File: config.mk
export PLATFORM = ihp-sg13g2
export DESIGN_NAME = fmap_pingpong_buf
export DESIGN_NICKNAME = d
export VERILOG_FILES = /design/src/rtl/cnn_buf_pkg.sv /design/src/rtl/fmap_bank.sv /design/src/rtl/fmap_pingpong_buf.sv
export SDC_FILE = /design/constraint.sdc
export NUM_CORES = 1
export LEC_CHECK = 0
export ABC_CLOCK_PERIOD_IN_PS = 1250
export BUFFER_PORTS_ARGS = -buffer_cell sg13g2_buf_2
export CAP_MARGIN = 20
export CORE_ASPECT_RATIO = 1.2
export CORE_MARGIN = 25
export CORE_UTILIZATION = 56
export CTS_BUF_LIST = sg13g2_buf_4 sg13g2_buf_8 sg13g2_buf_16
export DETAILED_ROUTE_END_ITERATION = 10
export PLACE_DENSITY = 0.82
export SYNTH_ARGS = -nofsm -noshare
export SYNTH_HDL_FRONTEND = slang
export SYNTH_SLANG_ARGS = --single-unit
export TNS_END_PERCENT = 20
File: constraint.sdc
create_clock -name i_clk -period 1.25 [get_ports i_clk]
set_clock_uncertainty 0.05 [all_clocks]
set_input_delay 0.125 -clock i_clk [delete_from_list [all_inputs] [get_ports i_clk]]
set_output_delay 0.125 -clock i_clk [all_outputs]
set_load 0.1 [all_outputs]
File: src/rtl/cnn_buf_pkg.sv
// Shared constants and types for the CNN feature-map buffers.
// FMAP_DW / FMAP_DEPTH / FMAP_AW : default word width, words per bank, address width.
// drn_state_t                    : drain FSM state encoding.
package cnn_buf_pkg;
    localparam int unsigned FMAP_DW    = 9;
    localparam int unsigned FMAP_DEPTH = 14;
    localparam int unsigned FMAP_AW    = 4;

    typedef enum logic {
        DRN_IDLE = 1'b0,
        DRN_RUN  = 1'b1
    } drn_state_t;
endpackage

File: src/rtl/fmap_bank.sv
// Single feature-map bank: register array with one write port, one-cycle bulk clear,
// one registered read port and one combinational index port.
// i_clk, i_reset           : clock, synchronous active-high reset (clears array and read reg)
// i_wr_en/addr/data, i_clr : write port; i_clr zeroes every word and overrides i_wr_en
// i_rd_en/addr, o_rd_data  : registered read, holds when i_rd_en=0, 0 when out of range
// i_idx, o_idx_data        : combinational read, 0 when out of range
module fmap_bank
    import cnn_buf_pkg::*;
#(
    parameter int unsigned DW    = FMAP_DW,
    parameter int unsigned DEPTH = FMAP_DEPTH,
    parameter int unsigned AW    = FMAP_AW
) (
    input  logic                 i_clk,
    input  logic                 i_reset,
    input  logic                 i_wr_en,
    input  logic [AW-1:0]        i_wr_addr,
    input  logic signed [DW-1:0] i_wr_data,
    input  logic                 i_clr,
    input  logic                 i_rd_en,
    input  logic [AW-1:0]        i_rd_addr,
    output logic signed [DW-1:0] o_rd_data,
    input  logic [AW-1:0]        i_idx,
    output logic signed [DW-1:0] o_idx_data
);
    localparam logic [AW:0] LIM = (AW + 1)'(DEPTH);

    logic signed [DW-1:0] r_mem [DEPTH];
    logic signed [DW-1:0] r_rd_data;
    logic                 w_wr_ok;
    logic                 w_rd_ok;
    logic                 w_idx_ok;

    assign w_wr_ok  = ({1'b0, i_wr_addr} < LIM);
    assign w_rd_ok  = ({1'b0, i_rd_addr} < LIM);
    assign w_idx_ok = ({1'b0, i_idx} < LIM);

    // Read samples the array before this edge's write lands: read-before-write.
    always_ff @(posedge i_clk) begin
        if (i_reset) begin
            for (int i = 0; i < int'(DEPTH); i++) r_mem[i] <= '0;
            r_rd_data <= '0;
        end else begin
            if (i_rd_en) r_rd_data <= w_rd_ok ? r_mem[i_rd_addr] : '0;
            if (i_clr) begin
                for (int i = 0; i < int'(DEPTH); i++) r_mem[i] <= '0;
            end else if (i_wr_en && w_wr_ok) begin
                r_mem[i_wr_addr] <= i_wr_data;
            end
        end
    end

    assign o_rd_data  = r_rd_data;
    assign o_idx_data = w_idx_ok ? r_mem[i_idx] : '0;
endmodule

File: src/rtl/fmap_pingpong_buf.sv
// Double-banked signed feature-map buffer. The compute side writes/reads the write bank
// (index o_wbank); the readout side streams the other bank with a ready/valid drain.
// i_clk, i_reset                    : clock, synchronous active-high reset
// i_wr_en/addr/data, i_wr_clr       : write port and bulk clear of the write bank
// o_wr_err                          : one-cycle pulse after an out-of-range write
// i_rd_en/addr, o_rd_data/o_rd_valid: latency-1 read of the write bank
// i_swap, o_swap_pend, o_wbank      : bank exchange, deferred while a drain runs
// i_drain_start, o_drain_busy       : start / running indication of the drain stream
// o_drain_valid/data/last, i_drain_ready : stream handshake, last on index DEPTH-1
module fmap_pingpong_buf
    import cnn_buf_pkg::*;
#(
    parameter int unsigned DW    = FMAP_DW,
    parameter int unsigned DEPTH = FMAP_DEPTH,
    parameter int unsigned AW    = FMAP_AW
) (
    input  logic                 i_clk,
    input  logic                 i_reset,
    input  logic                 i_wr_en,
    input  logic [AW-1:0]        i_wr_addr,
    input  logic signed [DW-1:0] i_wr_data,
    input  logic                 i_wr_clr,
    output logic                 o_wr_err,
    input  logic                 i_rd_en,
    input  logic [AW-1:0]        i_rd_addr,
    output logic signed [DW-1:0] o_rd_data,
    output logic                 o_rd_valid,
    input  logic                 i_swap,
    output logic                 o_swap_pend,
    output logic                 o_wbank,
    input  logic                 i_drain_start,
    output logic                 o_drain_busy,
    output logic                 o_drain_valid,
    input  logic                 i_drain_ready,
    output logic signed [DW-1:0] o_drain_data,
    output logic                 o_drain_last
);
    localparam logic [AW:0]   LIM      = (AW + 1)'(DEPTH);
    localparam logic [AW-1:0] LAST_IDX = AW'(DEPTH - 1);

    drn_state_t           r_state;
    logic [AW-1:0]        r_idx;
    logic                 r_wbank;
    logic                 r_pend;
    logic                 r_rd_sel;
    logic                 r_rd_valid;
    logic                 r_wr_err;
    logic signed [DW-1:0] w_rd_data  [2];
    logic signed [DW-1:0] w_idx_data [2];
    logic                 w_fire;
    logic                 w_last_fire;

    for (genvar g = 0; g < 2; g++) begin : g_bank
        logic w_sel;
        assign w_sel = (r_wbank == 1'(g));

        fmap_bank #(
            .DW    (DW),
            .DEPTH (DEPTH),
            .AW    (AW)
        ) u_bank (
            .i_clk      (i_clk),
            .i_reset    (i_reset),
            .i_wr_en    (i_wr_en && w_sel),
            .i_wr_addr  (i_wr_addr),
            .i_wr_data  (i_wr_data),
            .i_clr      (i_wr_clr && w_sel),
            .i_rd_en    (i_rd_en && w_sel),
            .i_rd_addr  (i_rd_addr),
            .o_rd_data  (w_rd_data[g]),
            .i_idx      (r_idx),
            .o_idx_data (w_idx_data[g])
        );
    end

    assign w_fire      = (r_state == DRN_RUN) && i_drain_ready;
    assign w_last_fire = w_fire && (r_idx == LAST_IDX);

    always_ff @(posedge i_clk) begin
        if (i_reset) begin
            r_state    <= DRN_IDLE;
            r_idx      <= '0;
            r_wbank    <= 1'b0;
            r_pend     <= 1'b0;
            r_rd_sel   <= 1'b0;
            r_rd_valid <= 1'b0;
            r_wr_err   <= 1'b0;
        end else begin
            r_rd_valid <= i_rd_en;
            if (i_rd_en) r_rd_sel <= r_wbank;
            r_wr_err <= i_wr_en && !i_wr_clr && !({1'b0, i_wr_addr} < LIM);

            // A swap colliding with an active or just-starting drain waits for the last beat.
            if (w_last_fire && (r_pend || i_swap)) begin
                r_wbank <= ~r_wbank;
                r_pend  <= 1'b0;
            end else if (i_swap) begin
                if (r_state == DRN_RUN || i_drain_start) r_pend <= 1'b1;
                else                                     r_wbank <= ~r_wbank;
            end

            case (r_state)
                DRN_IDLE: begin
                    if (i_drain_start) begin
                        r_state <= DRN_RUN;
                        r_idx   <= '0;
                    end
                end
                DRN_RUN: begin
                    if (w_last_fire) begin
                        r_state <= DRN_IDLE;
                        r_idx   <= '0;
                    end else if (w_fire) begin
                        r_idx <= r_idx + 1'b1;
                    end
                end
                default: r_state <= DRN_IDLE;
            endcase
        end
    end

    // Outputs decode directly from registers, so they are stable during a stall.
    assign o_rd_data     = w_rd_data[r_rd_sel];
    assign o_rd_valid    = r_rd_valid;
    assign o_wr_err      = r_wr_err;
    assign o_swap_pend   = r_pend;
    assign o_wbank       = r_wbank;
    assign o_drain_busy  = (r_state == DRN_RUN);
    assign o_drain_valid = (r_state == DRN_RUN);
    assign o_drain_last  = (r_state == DRN_RUN) && (r_idx == LAST_IDX);
    assign o_drain_data  = (r_state == DRN_RUN) ? w_idx_data[~r_wbank] : '0;
endmodule
==> results of run 1 <==
[through the flow]
stage | setup TNS, ns | worst slack [ns] | hold WS (ns) | cell area (um^2) | instances
final | -11.08 | -0.4853 | 0.03029 | 38920 | 2005
after global routing | -19.05 | -0.5925 | -0.003814 | 38920 | 2005
after CTS | -5.490 | -0.5181 | 0.006150 | 38400 | 1997
after detailed placement | -18.36 | -0.1736 | 0.2314 | 36010 | 1937
after global placement | -11.64 | -0.1659 | 0.2272 | 36010 | 1937
after floorplan | -1.747 | -0.3737 | 0.1818 | 32800 | 1702
[sequential cells by signal, indices dropped and copies added (netlist names), named ones only]
name / cells
g_bank.u_bank.r_mem: 252
o_swap_pend: 1
o_wr_err: 1
o_wbank: 1
r_idx: 4
o_drain_busy: 1
o_rd_valid: 1
r_rd_sel: 1
g_bank.u_bank.o_rd_data: 18
[final timing paths]
path                                               startpoint  cells past startpoint                            end  slack, ns
worst max-delay path                                     flop                     10                o_drain_data[2]      -0.49
worst min-delay path                             i_wr_data[8]                      2   g_bank[1].u_bank.r_mem[3][8]       0.03
worst max register to register                        o_wbank                      8  g_bank[0].u_bank.r_mem[13][0]      -0.11
worst min register to register  g_bank[1].u_bank.o_rd_data[0]                      2  g_bank[1].u_bank.o_rd_data[0]       0.24
[worst max-delay path: cells and delay by family, from the launching register on]
family / cells / cell delay [ns]
buffers and inverters: 5 / 0.51
flip-flops: 1 / 0.18
AND/OR/NAND/NOR: 2 / 0.26
AO/OA/AOI/OAI: 3 / 0.30
[kinds of logic (layout without fill, tap and decap cells)]
logic type	Yosys count	in the layout
AND/OR/NAND/NOR	414	414
XOR/XNOR	3	3
buffers and inverters	171	474
other	1	284
multiplexers	433	433
AO/OA/AOI/OAI	113	113
flip-flops	284	284
[layout make-up]
class / instances / area, um^2 / area share
clock buffer: 49 / 2027 / 0.05207
clock inverter: 1 / 10.89 / 0.0002797
inverter: 14 / 105.2 / 0.002704
multi-input combinational: 963 / 15070 / 0.3873
sequential: 284 / 13920 / 0.3576
tie: 284 / 2061 / 0.05296
timing repair buffer: 410 / 5724 / 0.1471
[per-layer routing]
layer | global-route usage | vias up | routed length (um)
Metal5 | 0 | - | 60
Metal1 | - | 6286 | -
Metal4 | 0.01493 | 11 | 6748
Metal2 | 0.3163 | 6304 | 38930
Metal3 | 0.1559 | 726 | 27370
[timing repair]
item,4_1_cts,5_1_grt
setup endpoints to repair,123,253
setup buffers,4,8
pin swaps,17,18
gates cloned,0,0
hold endpoints to repair,7,2
resized for setup,49,83
hold buffers,6,1
[report_power, final]
part | internal (uW) | total (uW) | switching (uW)
clock network | 5170 | 7920 | 2750
registers | 12400 | 12400 | 37.1
logic | 835 | 1670 | 838
[cells in the final DEF, fill, tap and decap left out, types with 7 or more instances in the layout]
cell type,n
a21oi_1,29
a21oi_2,14
a221oi_1,12
a22oi_1,29
and2_1,253
buf_1,137
buf_16,58
buf_2,120
buf_4,34
buf_8,103
dfrbpq_1,280
dlygate4sd3_1,7
inv_1,8
mux2_1,312
mux2_2,18
mux4_1,103
nand2_1,42
nand2_2,14
nand2b_1,8
nand3_1,12
nor2_1,24
nor2_2,24
nor4_2,7
o21ai_1,26
tiehi,284
==> results.toml, run 1 <==
[outcome]
violations = "negative setup slack"
status = "complete, but fails checks"

[worst_setup_path]
cp-start-kind = "flop"
crit_fanout = 7
critPathKind = "reg -> out"
cp_data_arrival_time_ns = 1.56
critPathSlowestCell = "dfrbpq_1"
slowest_delay_ns = 0.18
cp-end-kind = "primary output"
path_cells = "buf_8 > buf_16 > buf_8 > buf_4 > and2_1 > a21oi_1 > a22oi_1 > nand4_1 > a21oi_2 > buf_16"
required_ns = 1.08

[global_routing]
grt_overflow = 0
track_usage = 0.1171
grt_max_degree = 9
grt_pass1_vias = 13200
antenna_found_initial = 0
grt_pass1_wl_um = 105800

[synth]
synth_compound_area_frac = 0.03794
synth-seq-cells = 284
synth-xor-area-share = 0.001433
post_synth_main_area_contributors = "dfrbpq_1, mux2_1, mux4_1"
ys_seq_area_frac = 0.4579
synth_area_per_cell_um2 = 21.41
yosys_warnings = 3
synth_most_common_cell = "mux2_1"
synth_simple_gate_area_frac = 0.1195
synth_top_area_share = 0.4579
netlist_top_cells_count = "mux2_1, dfrbpq_1, and2_1, mux4_1, buf_1"
syn_area_um2 = 30390
syn-instance-count = 1419
synthFlopType = "dfrbpq_1"
synth_comb_area_leader = "multiplexers"
yosysTopAreaCell = "dfrbpq_1"
synthDistinctLibCells = 33
synth_mux_area_frac = 0.3273

[hold_path]
min_path_type = "in -> reg"

[timing]
worstMarginPinSlew_ns = 0.2757
finalCriticalPeriod_ns = 1.735
fmax_ghz = 0.5763
fanout_violations = 0
rsz0062_at_grt = "true"
drv_slew = 0
fin_ws_ns = -0.4853
hold_viol_final = 0
fin_crit_sh = 1.388
slew-limit-headroom = 0.8901
setup_violations = 202

[finish]
area_delta_synth_final_pct = 28.09
antenna_cells = 0
final_core_util = 0.7244
nNetsFinal = 2027
drive_above_1_share = 0.2060
fill_cells = 2060

[floorplan]
tap_cells = 0
boundaryPins = 50
fp.dieW_um = 262.6
core-area_um2 = 53730
start_util = 0.5655
die_h_um = 305.2
num_rows = 67
die_area_um2 = 80150

[cts]
cts_made_buffers = 45
cts.sink_count = 284
worstSkewPairLatency_ns = 0.32
cts_tree = "built"
cts_root_buf = "buf_8"
path_clk_slew_ns = 0.03
htree_num_levels = 3
clk_path_buf_depth = 3

[placed_design]
portBuffers = 49
hpwl_um = 53740
gp_congestion = 0.5175

[drt]
via_count = 13330
ant_nets = 0
drc_errors = 0
drt-total-wl_um = 73100
vias_per_cell = 6.647
drt_iter0_markers = 1072
drt-pass1-iter-count = 4
wl_per_cell_um = 36.46

[pwr]
leakage_uw = 1.286
vdd_drop_max_uv = 33840
powerDensity_nw_per_um2 = 565.7
power.total_uw = 22020

[job]
maxCapViolCount = 0
Power figures use the tool's default switching activity.
==> run 2: changes to the inputs <==
--- a/config.mk
+++ b/config.mk
@@ -12,9 +12,11 @@
 export CORE_MARGIN = 25
 export CORE_UTILIZATION = 56
 export CTS_BUF_LIST = sg13g2_buf_4 sg13g2_buf_8 sg13g2_buf_16
+export CTS_CLUSTER_DIAMETER = 60
 export DETAILED_ROUTE_END_ITERATION = 10
 export PLACE_DENSITY = 0.82
 export SYNTH_ARGS = -nofsm -noshare
 export SYNTH_HDL_FRONTEND = slang
+export SYNTH_HIERARCHICAL = 1
 export SYNTH_SLANG_ARGS = --single-unit
 export TNS_END_PERCENT = 20
==> run 2 against run 1 <==
Against the previous run: the flow still finishes with violations (negative setup slack); clock power grew 3.9%; area after synthesis fell by 1.1%; via count is 23% higher; non-clock buffer count is 106 higher; setup slack worse by 0.088 ns; critical path type unchanged; largest cell class unchanged.
==> results.toml, run 2 <==
[synth]
synthFlopType = "dfrbpq_1"
synth_top_area_share = 0.4563
yosysTopAreaCell = "dfrbpq_1"
synth_area_per_cell_um2 = 18.48
synthDistinctLibCells = 38
synth-seq-cells = 280
post_synth_main_area_contributors = "dfrbpq_1, mux4_1, mux2_1"
syn_area_um2 = 30060
yosys_warnings = 9
netlist_top_cells_count = "nand2_1, dfrbpq_1, o21ai_1, mux2_1, and2_1"
ys_seq_area_frac = 0.4563
synth_most_common_cell = "nand2_1"
syn-instance-count = 1627

[pwr]
powerDensity_nw_per_um2 = 554.6
leakage_uw = 1.190
power.total_uw = 22210
vdd_drop_max_uv = 16650

[worst_setup_path]
cp_num_buf_inv = 3
required_ns = 1.08
critPathKind = "reg -> out"
cp_data_arrival_time_ns = 1.65
cp-end-kind = "primary output"
slowest_delay_ns = 0.27
crit_fanout = 7
path_cells = "buf_16 > buf_1 > mux4_1 > mux2_1 > nor2_2 > a21oi_2 > mux2_1 > and2_2 > buf_16"
cp-start-kind = "flop"
critPathSlowestCell = "mux4_1"
cp_top_family = "multiplexers"

[floorplan]
fp.dieW_um = 261.5
tap_cells = 0
die_area_um2 = 79450
die_h_um = 303.8
boundaryPins = 50
start_util = 0.5719
num_rows = 66
core-area_um2 = 52570

[drt]
drt-pass1-iter-count = 5
dr_wl_metal3_um = 28390
wl_per_cell_um = 37.50
wl_metal2_um = 43590
via_count = 16420
drt_iter0_markers = 1850
vias_per_cell = 7.096
drc_errors = 0
wl_metal4_um = 14750
drt-total-wl_um = 86780
ant_nets = 0

[placed_design]
hpwl_um = 57300
dp.cells = 2211
gp_congestion = 0.5322
portBuffers = 49
dp_slack_ns = -0.3109
dpl_cell_area_um2 = 35740

[timing]
fin_crit_sh = 1.459
fmax_ghz = 0.5485
rsz0062_at_grt = "true"
fanout_violations = 0
drv_slew = 0
finalCriticalPeriod_ns = 1.823
worstMarginPinSlew_ns = 0.2702
setup_violations = 251
slew-limit-headroom = 0.8923
fin_ws_ns = -0.5733
hold_viol_final = 0
holdWs_ns = 0.03333

[outcome]
status = "complete, but fails checks"
violations = "negative setup slack"

[finish]
fin_cells = 2314
nNetsFinal = 2331
layout_commonest_cell = "tiehi"
layout_common_cells = "tiehi, dfrbpq_1, nand2_1"
area_delta_synth_final_pct = 33.17
fill_cells = 1803
largest_register_ffs = 252
drive_above_1_share = 0.2182
fin_area_um2 = 40040
regMostFlops = "g_bank.u_bank/r_mem"
antenna_cells = 0

[cts]
path_clk_slew_ns = 0.03
cts.sink_count = 280
cts_made_buffers = 46
cts_tree = "built"
htree_num_levels = 3
cts_root_buf = "buf_8"
worstSkewPairLatency_ns = 0.32
clk_path_buf_depth = 3

[global_routing]
antenna_found_initial = 0
grt_overflow = 0
track_usage = 0.1270
grt_pass1_wl_um = 116100
grt_pass1_vias = 14630
grt_max_degree = 9

[hold_path]
min_path_type = "in -> reg"

[job]
maxCapViolCount = 0
run 2: cell count changes in the layout (fill, tap and decap cells not counted), moves of 39 or more:
cell | previous run | this run
and2_1 | 253 | 86
buf_1 | 137 | 231
mux2_1 | 312 | 172
nand2_1 | 42 | 234
nand2_2 | 14 | 87
nand3_1 | 12 | 51
o21ai_1 | 26 | 205
run 2: through the flow:
stage            util  setup TNS, ns
5_1_grt        0.7616         -43.37
4_1_cts        0.7360         -12.05
6_report       0.7616         -27.75
3_5_place_dp   0.6799         -12.34
2_1_floorplan       -         -51.16
3_3_place_gp   0.6796         -6.781
run 2: kinds of logic (layout without fill, tap and decap cells):
logic type             count (synthesis)  count (layout)  share of synthesized area
multiplexers                         270             270                     0.2240
flip-flops                           280             280                     0.4563
other                                  3             280                  0.0007242
AO/OA/AOI/OAI                        285             285                    0.09073
buffers and inverters                191             601                    0.06452
AND/OR/NAND/NOR                      595             595                     0.1623
XOR/XNOR                               3               3                   0.001448
run 2: worst paths after layout:
kind                            cells past startpoint                             to                     startpoint  slack [ns]
worst max-delay path                                9                o_drain_data[8]                       r_idx[0]       -0.57
worst min-delay path                                3  g_bank[0].u_bank/r_mem[10][3]                   i_wr_data[3]        0.03
worst max register to register                      9   g_bank[1].u_bank/r_mem[1][0]                        o_wbank       -0.23
worst min register to register                      2  g_bank[0].u_bank/o_rd_data[3]  g_bank[0].u_bank/o_rd_data[3]        0.24
run 2: timing repair:
action / 4_1_cts / 5_1_grt
setup buffers: 20 / 29
setup endpoints to repair: 234 / 271
hold buffers: 3 / 0
pin swaps: 16 / 39
endpoints found under the hold margin: 6 / 0
gates resized for setup: 108 / 204
run 2: where the power goes:
part           total [uW]  internal, uW  switching, uW
registers           12300         12200           38.3
logic                1710           777            937
clock network        8230          5350           2880
run 2: cell type report:
class                           instances  area, um^2  area share
Tie cell                              280        2032     0.05076
Clock inverter                          4       27.22   0.0006798
Multi-Input combinational cell       1153       14910      0.3725
Clock buffer                           52        2097     0.05239
Sequential cell                       280       13730      0.3428
Timing Repair Buffer                  516        7078      0.1768
Inverter                               29       161.5    0.004033
run 2: metal layers:
metal / part of all wire / track usage / vias up
Metal1: - / - / 7135
Metal4: 0.17 / 0.02610 / 20
Metal2: 0.50 / 0.3584 / 7691
Metal3: 0.33 / 0.1487 / 1574
Metal5: 0.00066 / 0 / -
run 2: tightest hold or removal path, delay by kind of cell:
kind,cells,cell delay (ns)
and+or+nand+nor,1,0.05
AOI/OAI and AO/OA,1,0.04
buffers and inverters,1,0.14
==> run 3: changes to the inputs <==
--- a/config.mk
+++ b/config.mk
@@ -14,7 +14,9 @@
 export CTS_BUF_LIST = sg13g2_buf_4 sg13g2_buf_8 sg13g2_buf_16
 export CTS_CLUSTER_DIAMETER = 60
 export DETAILED_ROUTE_END_ITERATION = 10
-export PLACE_DENSITY = 0.82
+export PLACE_DENSITY = 0.8
+export SETUP_SLACK_MARGIN = 0.4
+export SLEW_MARGIN = 20
 export SYNTH_ARGS = -nofsm -noshare
 export SYNTH_HDL_FRONTEND = slang
 export SYNTH_HIERARCHICAL = 1
==> run 3 against run 2 <==
Against the previous run: the flow still finishes with violations (negative setup slack); via count increased by 10%; global-route usage is 1.9 points higher; sequential power about the same; combinational power grew 16%; total power grew 1.9%; routed wire length up 18%; non-clock buffer count grew 71; setup slack worse by 0.11 ns; critical path depth is the same; cell count up 3.4%; critical endpoint is now o_drain_data[4]; die area is the same; largest cell class unchanged; fmax down 5.6%; critical path type unchanged.
==> results.toml, run 3 (synthesis gave the netlist of run 2 again) <==
[drt]
drt-pass1-iter-count = 7
wl_per_cell_um = 42.86
ant_nets = 0
drc_errors = 0
drt_iter0_markers = 2356
via_count = 18120
vias_per_cell = 7.573
drt-total-wl_um = 102500

[finish]
antenna_cells = 0
largest_register_ffs = 252
area_delta_synth_final_pct = 39.24
drive_above_1_share = 0.2533
layout_commonest_cell = "tiehi"
nNetsFinal = 2404
layout_common_cells = "tiehi, buf_1, dfrbpq_1"
regMostFlops = "g_bank.u_bank/r_mem"
final_core_util = 0.7963

[timing]
hold_viol_final = 0
fanout_violations = 0
drv_slew = 0
setup_violations = 256
finalCriticalPeriod_ns = 1.932
rsz0062_at_grt = "true"
slew-limit-headroom = 0.8535
worstMarginPinSlew_ns = 0.3673
fmax_ghz = 0.5176
fin_crit_sh = 1.546
fin_ws_ns = -0.6821

[worst_setup_path]
required_ns = 1.08
cp_data_arrival_time_ns = 1.76
critPathKind = "reg -> out"
crit_fanout = 6
cp-end-kind = "primary output"
reg2regPathDepth = 8
cp-start-kind = "flop"

[global_routing]
track_usage = 0.1463
antenna_found_initial = 0
grt_max_degree = 9
grt_pass1_vias = 15800
grt_pass1_wl_um = 131100
grt_overflow = 0

[cts]
cts_tree = "built"
cts_root_buf = "buf_8"
clk_path_buf_depth = 3
worstSkewPairLatency_ns = 0.33
path_clk_slew_ns = 0.03
htree_num_levels = 3
cts.sink_count = 280
cts_made_buffers = 48

[pwr]
leakage_uw = 1.135
vdd_drop_max_uv = 12880
powerDensity_nw_per_um2 = 540.3
power.total_uw = 22620

[floorplan]
start_util = 0.5719
die_h_um = 303.8
tap_cells = 0
num_rows = 66
core-area_um2 = 52570
boundaryPins = 50
fp.dieW_um = 261.5
die_area_um2 = 79450

[placed_design]
portBuffers = 49
dp_slack_ns = -0.4594
hpwl_um = 59970
gp_congestion = 0.5372

[outcome]
violations = "negative setup slack"
status = "complete, but fails checks"

[hold_path]
hold_path_depth = 3
min_path_type = "in -> reg"

[job]
maxCapViolCount = 0
==> run 3: layout make-up <==
class                           instances  area [um^2]
Sequential cell                       280        13760
Tie cell                              280         2032
Fill cell                            1619        10710
Clock buffer                           51         2096
Multi-Input combinational cell       1153        15120
Clock inverter                         12        85.28
Timing Repair Buffer                  587         8593
Inverter                               29        177.8
==> run 3: worst paths after layout <==
path	to	from	slack, ns
worst min-delay path	g_bank[0].u_bank/r_mem[8][2]	i_wr_data[2]	0.007
worst max-delay path	o_drain_data[4]	r_idx[0]	-0.68
worst min register to register	g_bank[0].u_bank/o_rd_data[8]	g_bank[0].u_bank/o_rd_data[8]	0.26
worst max register to register	g_bank[1].u_bank/r_mem[4][8]	o_wbank	-0.27
==> run 3: through the flow <==
step | TNS, ns | area, um^2 | hold slack [ns] | cells
global placement | -10.40 | 36180 | 0.2241 | 2265
floorplan | -51.01 | 32180 | 0.1333 | 1904
finish | -41.46 | 41860 | 0.007024 | 2392
CTS | -17.52 | 40380 | 0.002660 | 2360
global route | -53.83 | 41860 | -0.007351 | 2392
detailed placement | -27.98 | 36210 | 0.2274 | 2268
==> run 3: what timing repair did <==
action / in CTS / in global routing
endpoints found under the hold margin: 10 / 0
hold buffers: 5 / 0
setup buffers: 24 / 32
pin swaps: 74 / 63
resized for setup: 302 / 180
endpoints found under the setup margin: 302 / 302
==> run 3: power by group <==
part	switching, uW	internal (uW)
combinational	1050	923
clock	2990	5380
sequential	44.6	12200
==> run 3: worst max-delay path: stages, from the launching register on <==
cell,delay (ns)
dfrbpq_2,0.22
buf_8,0.12
buf_16,0.09
buf_16,0.07
mux4_1,0.28
a22oi_1,0.13
a21oi_1,0.11
mux2_2,0.18
and2_2,0.13
buf_16,0.10
==> run 3: layer usage <==
layer,routed length (um),GRT usage,vias up
Metal5,344,0,-
Metal4,23360,0.06032,83
Metal3,32730,0.1652,2238
Metal2,46090,0.3903,8499
Metal1,-,-,7295
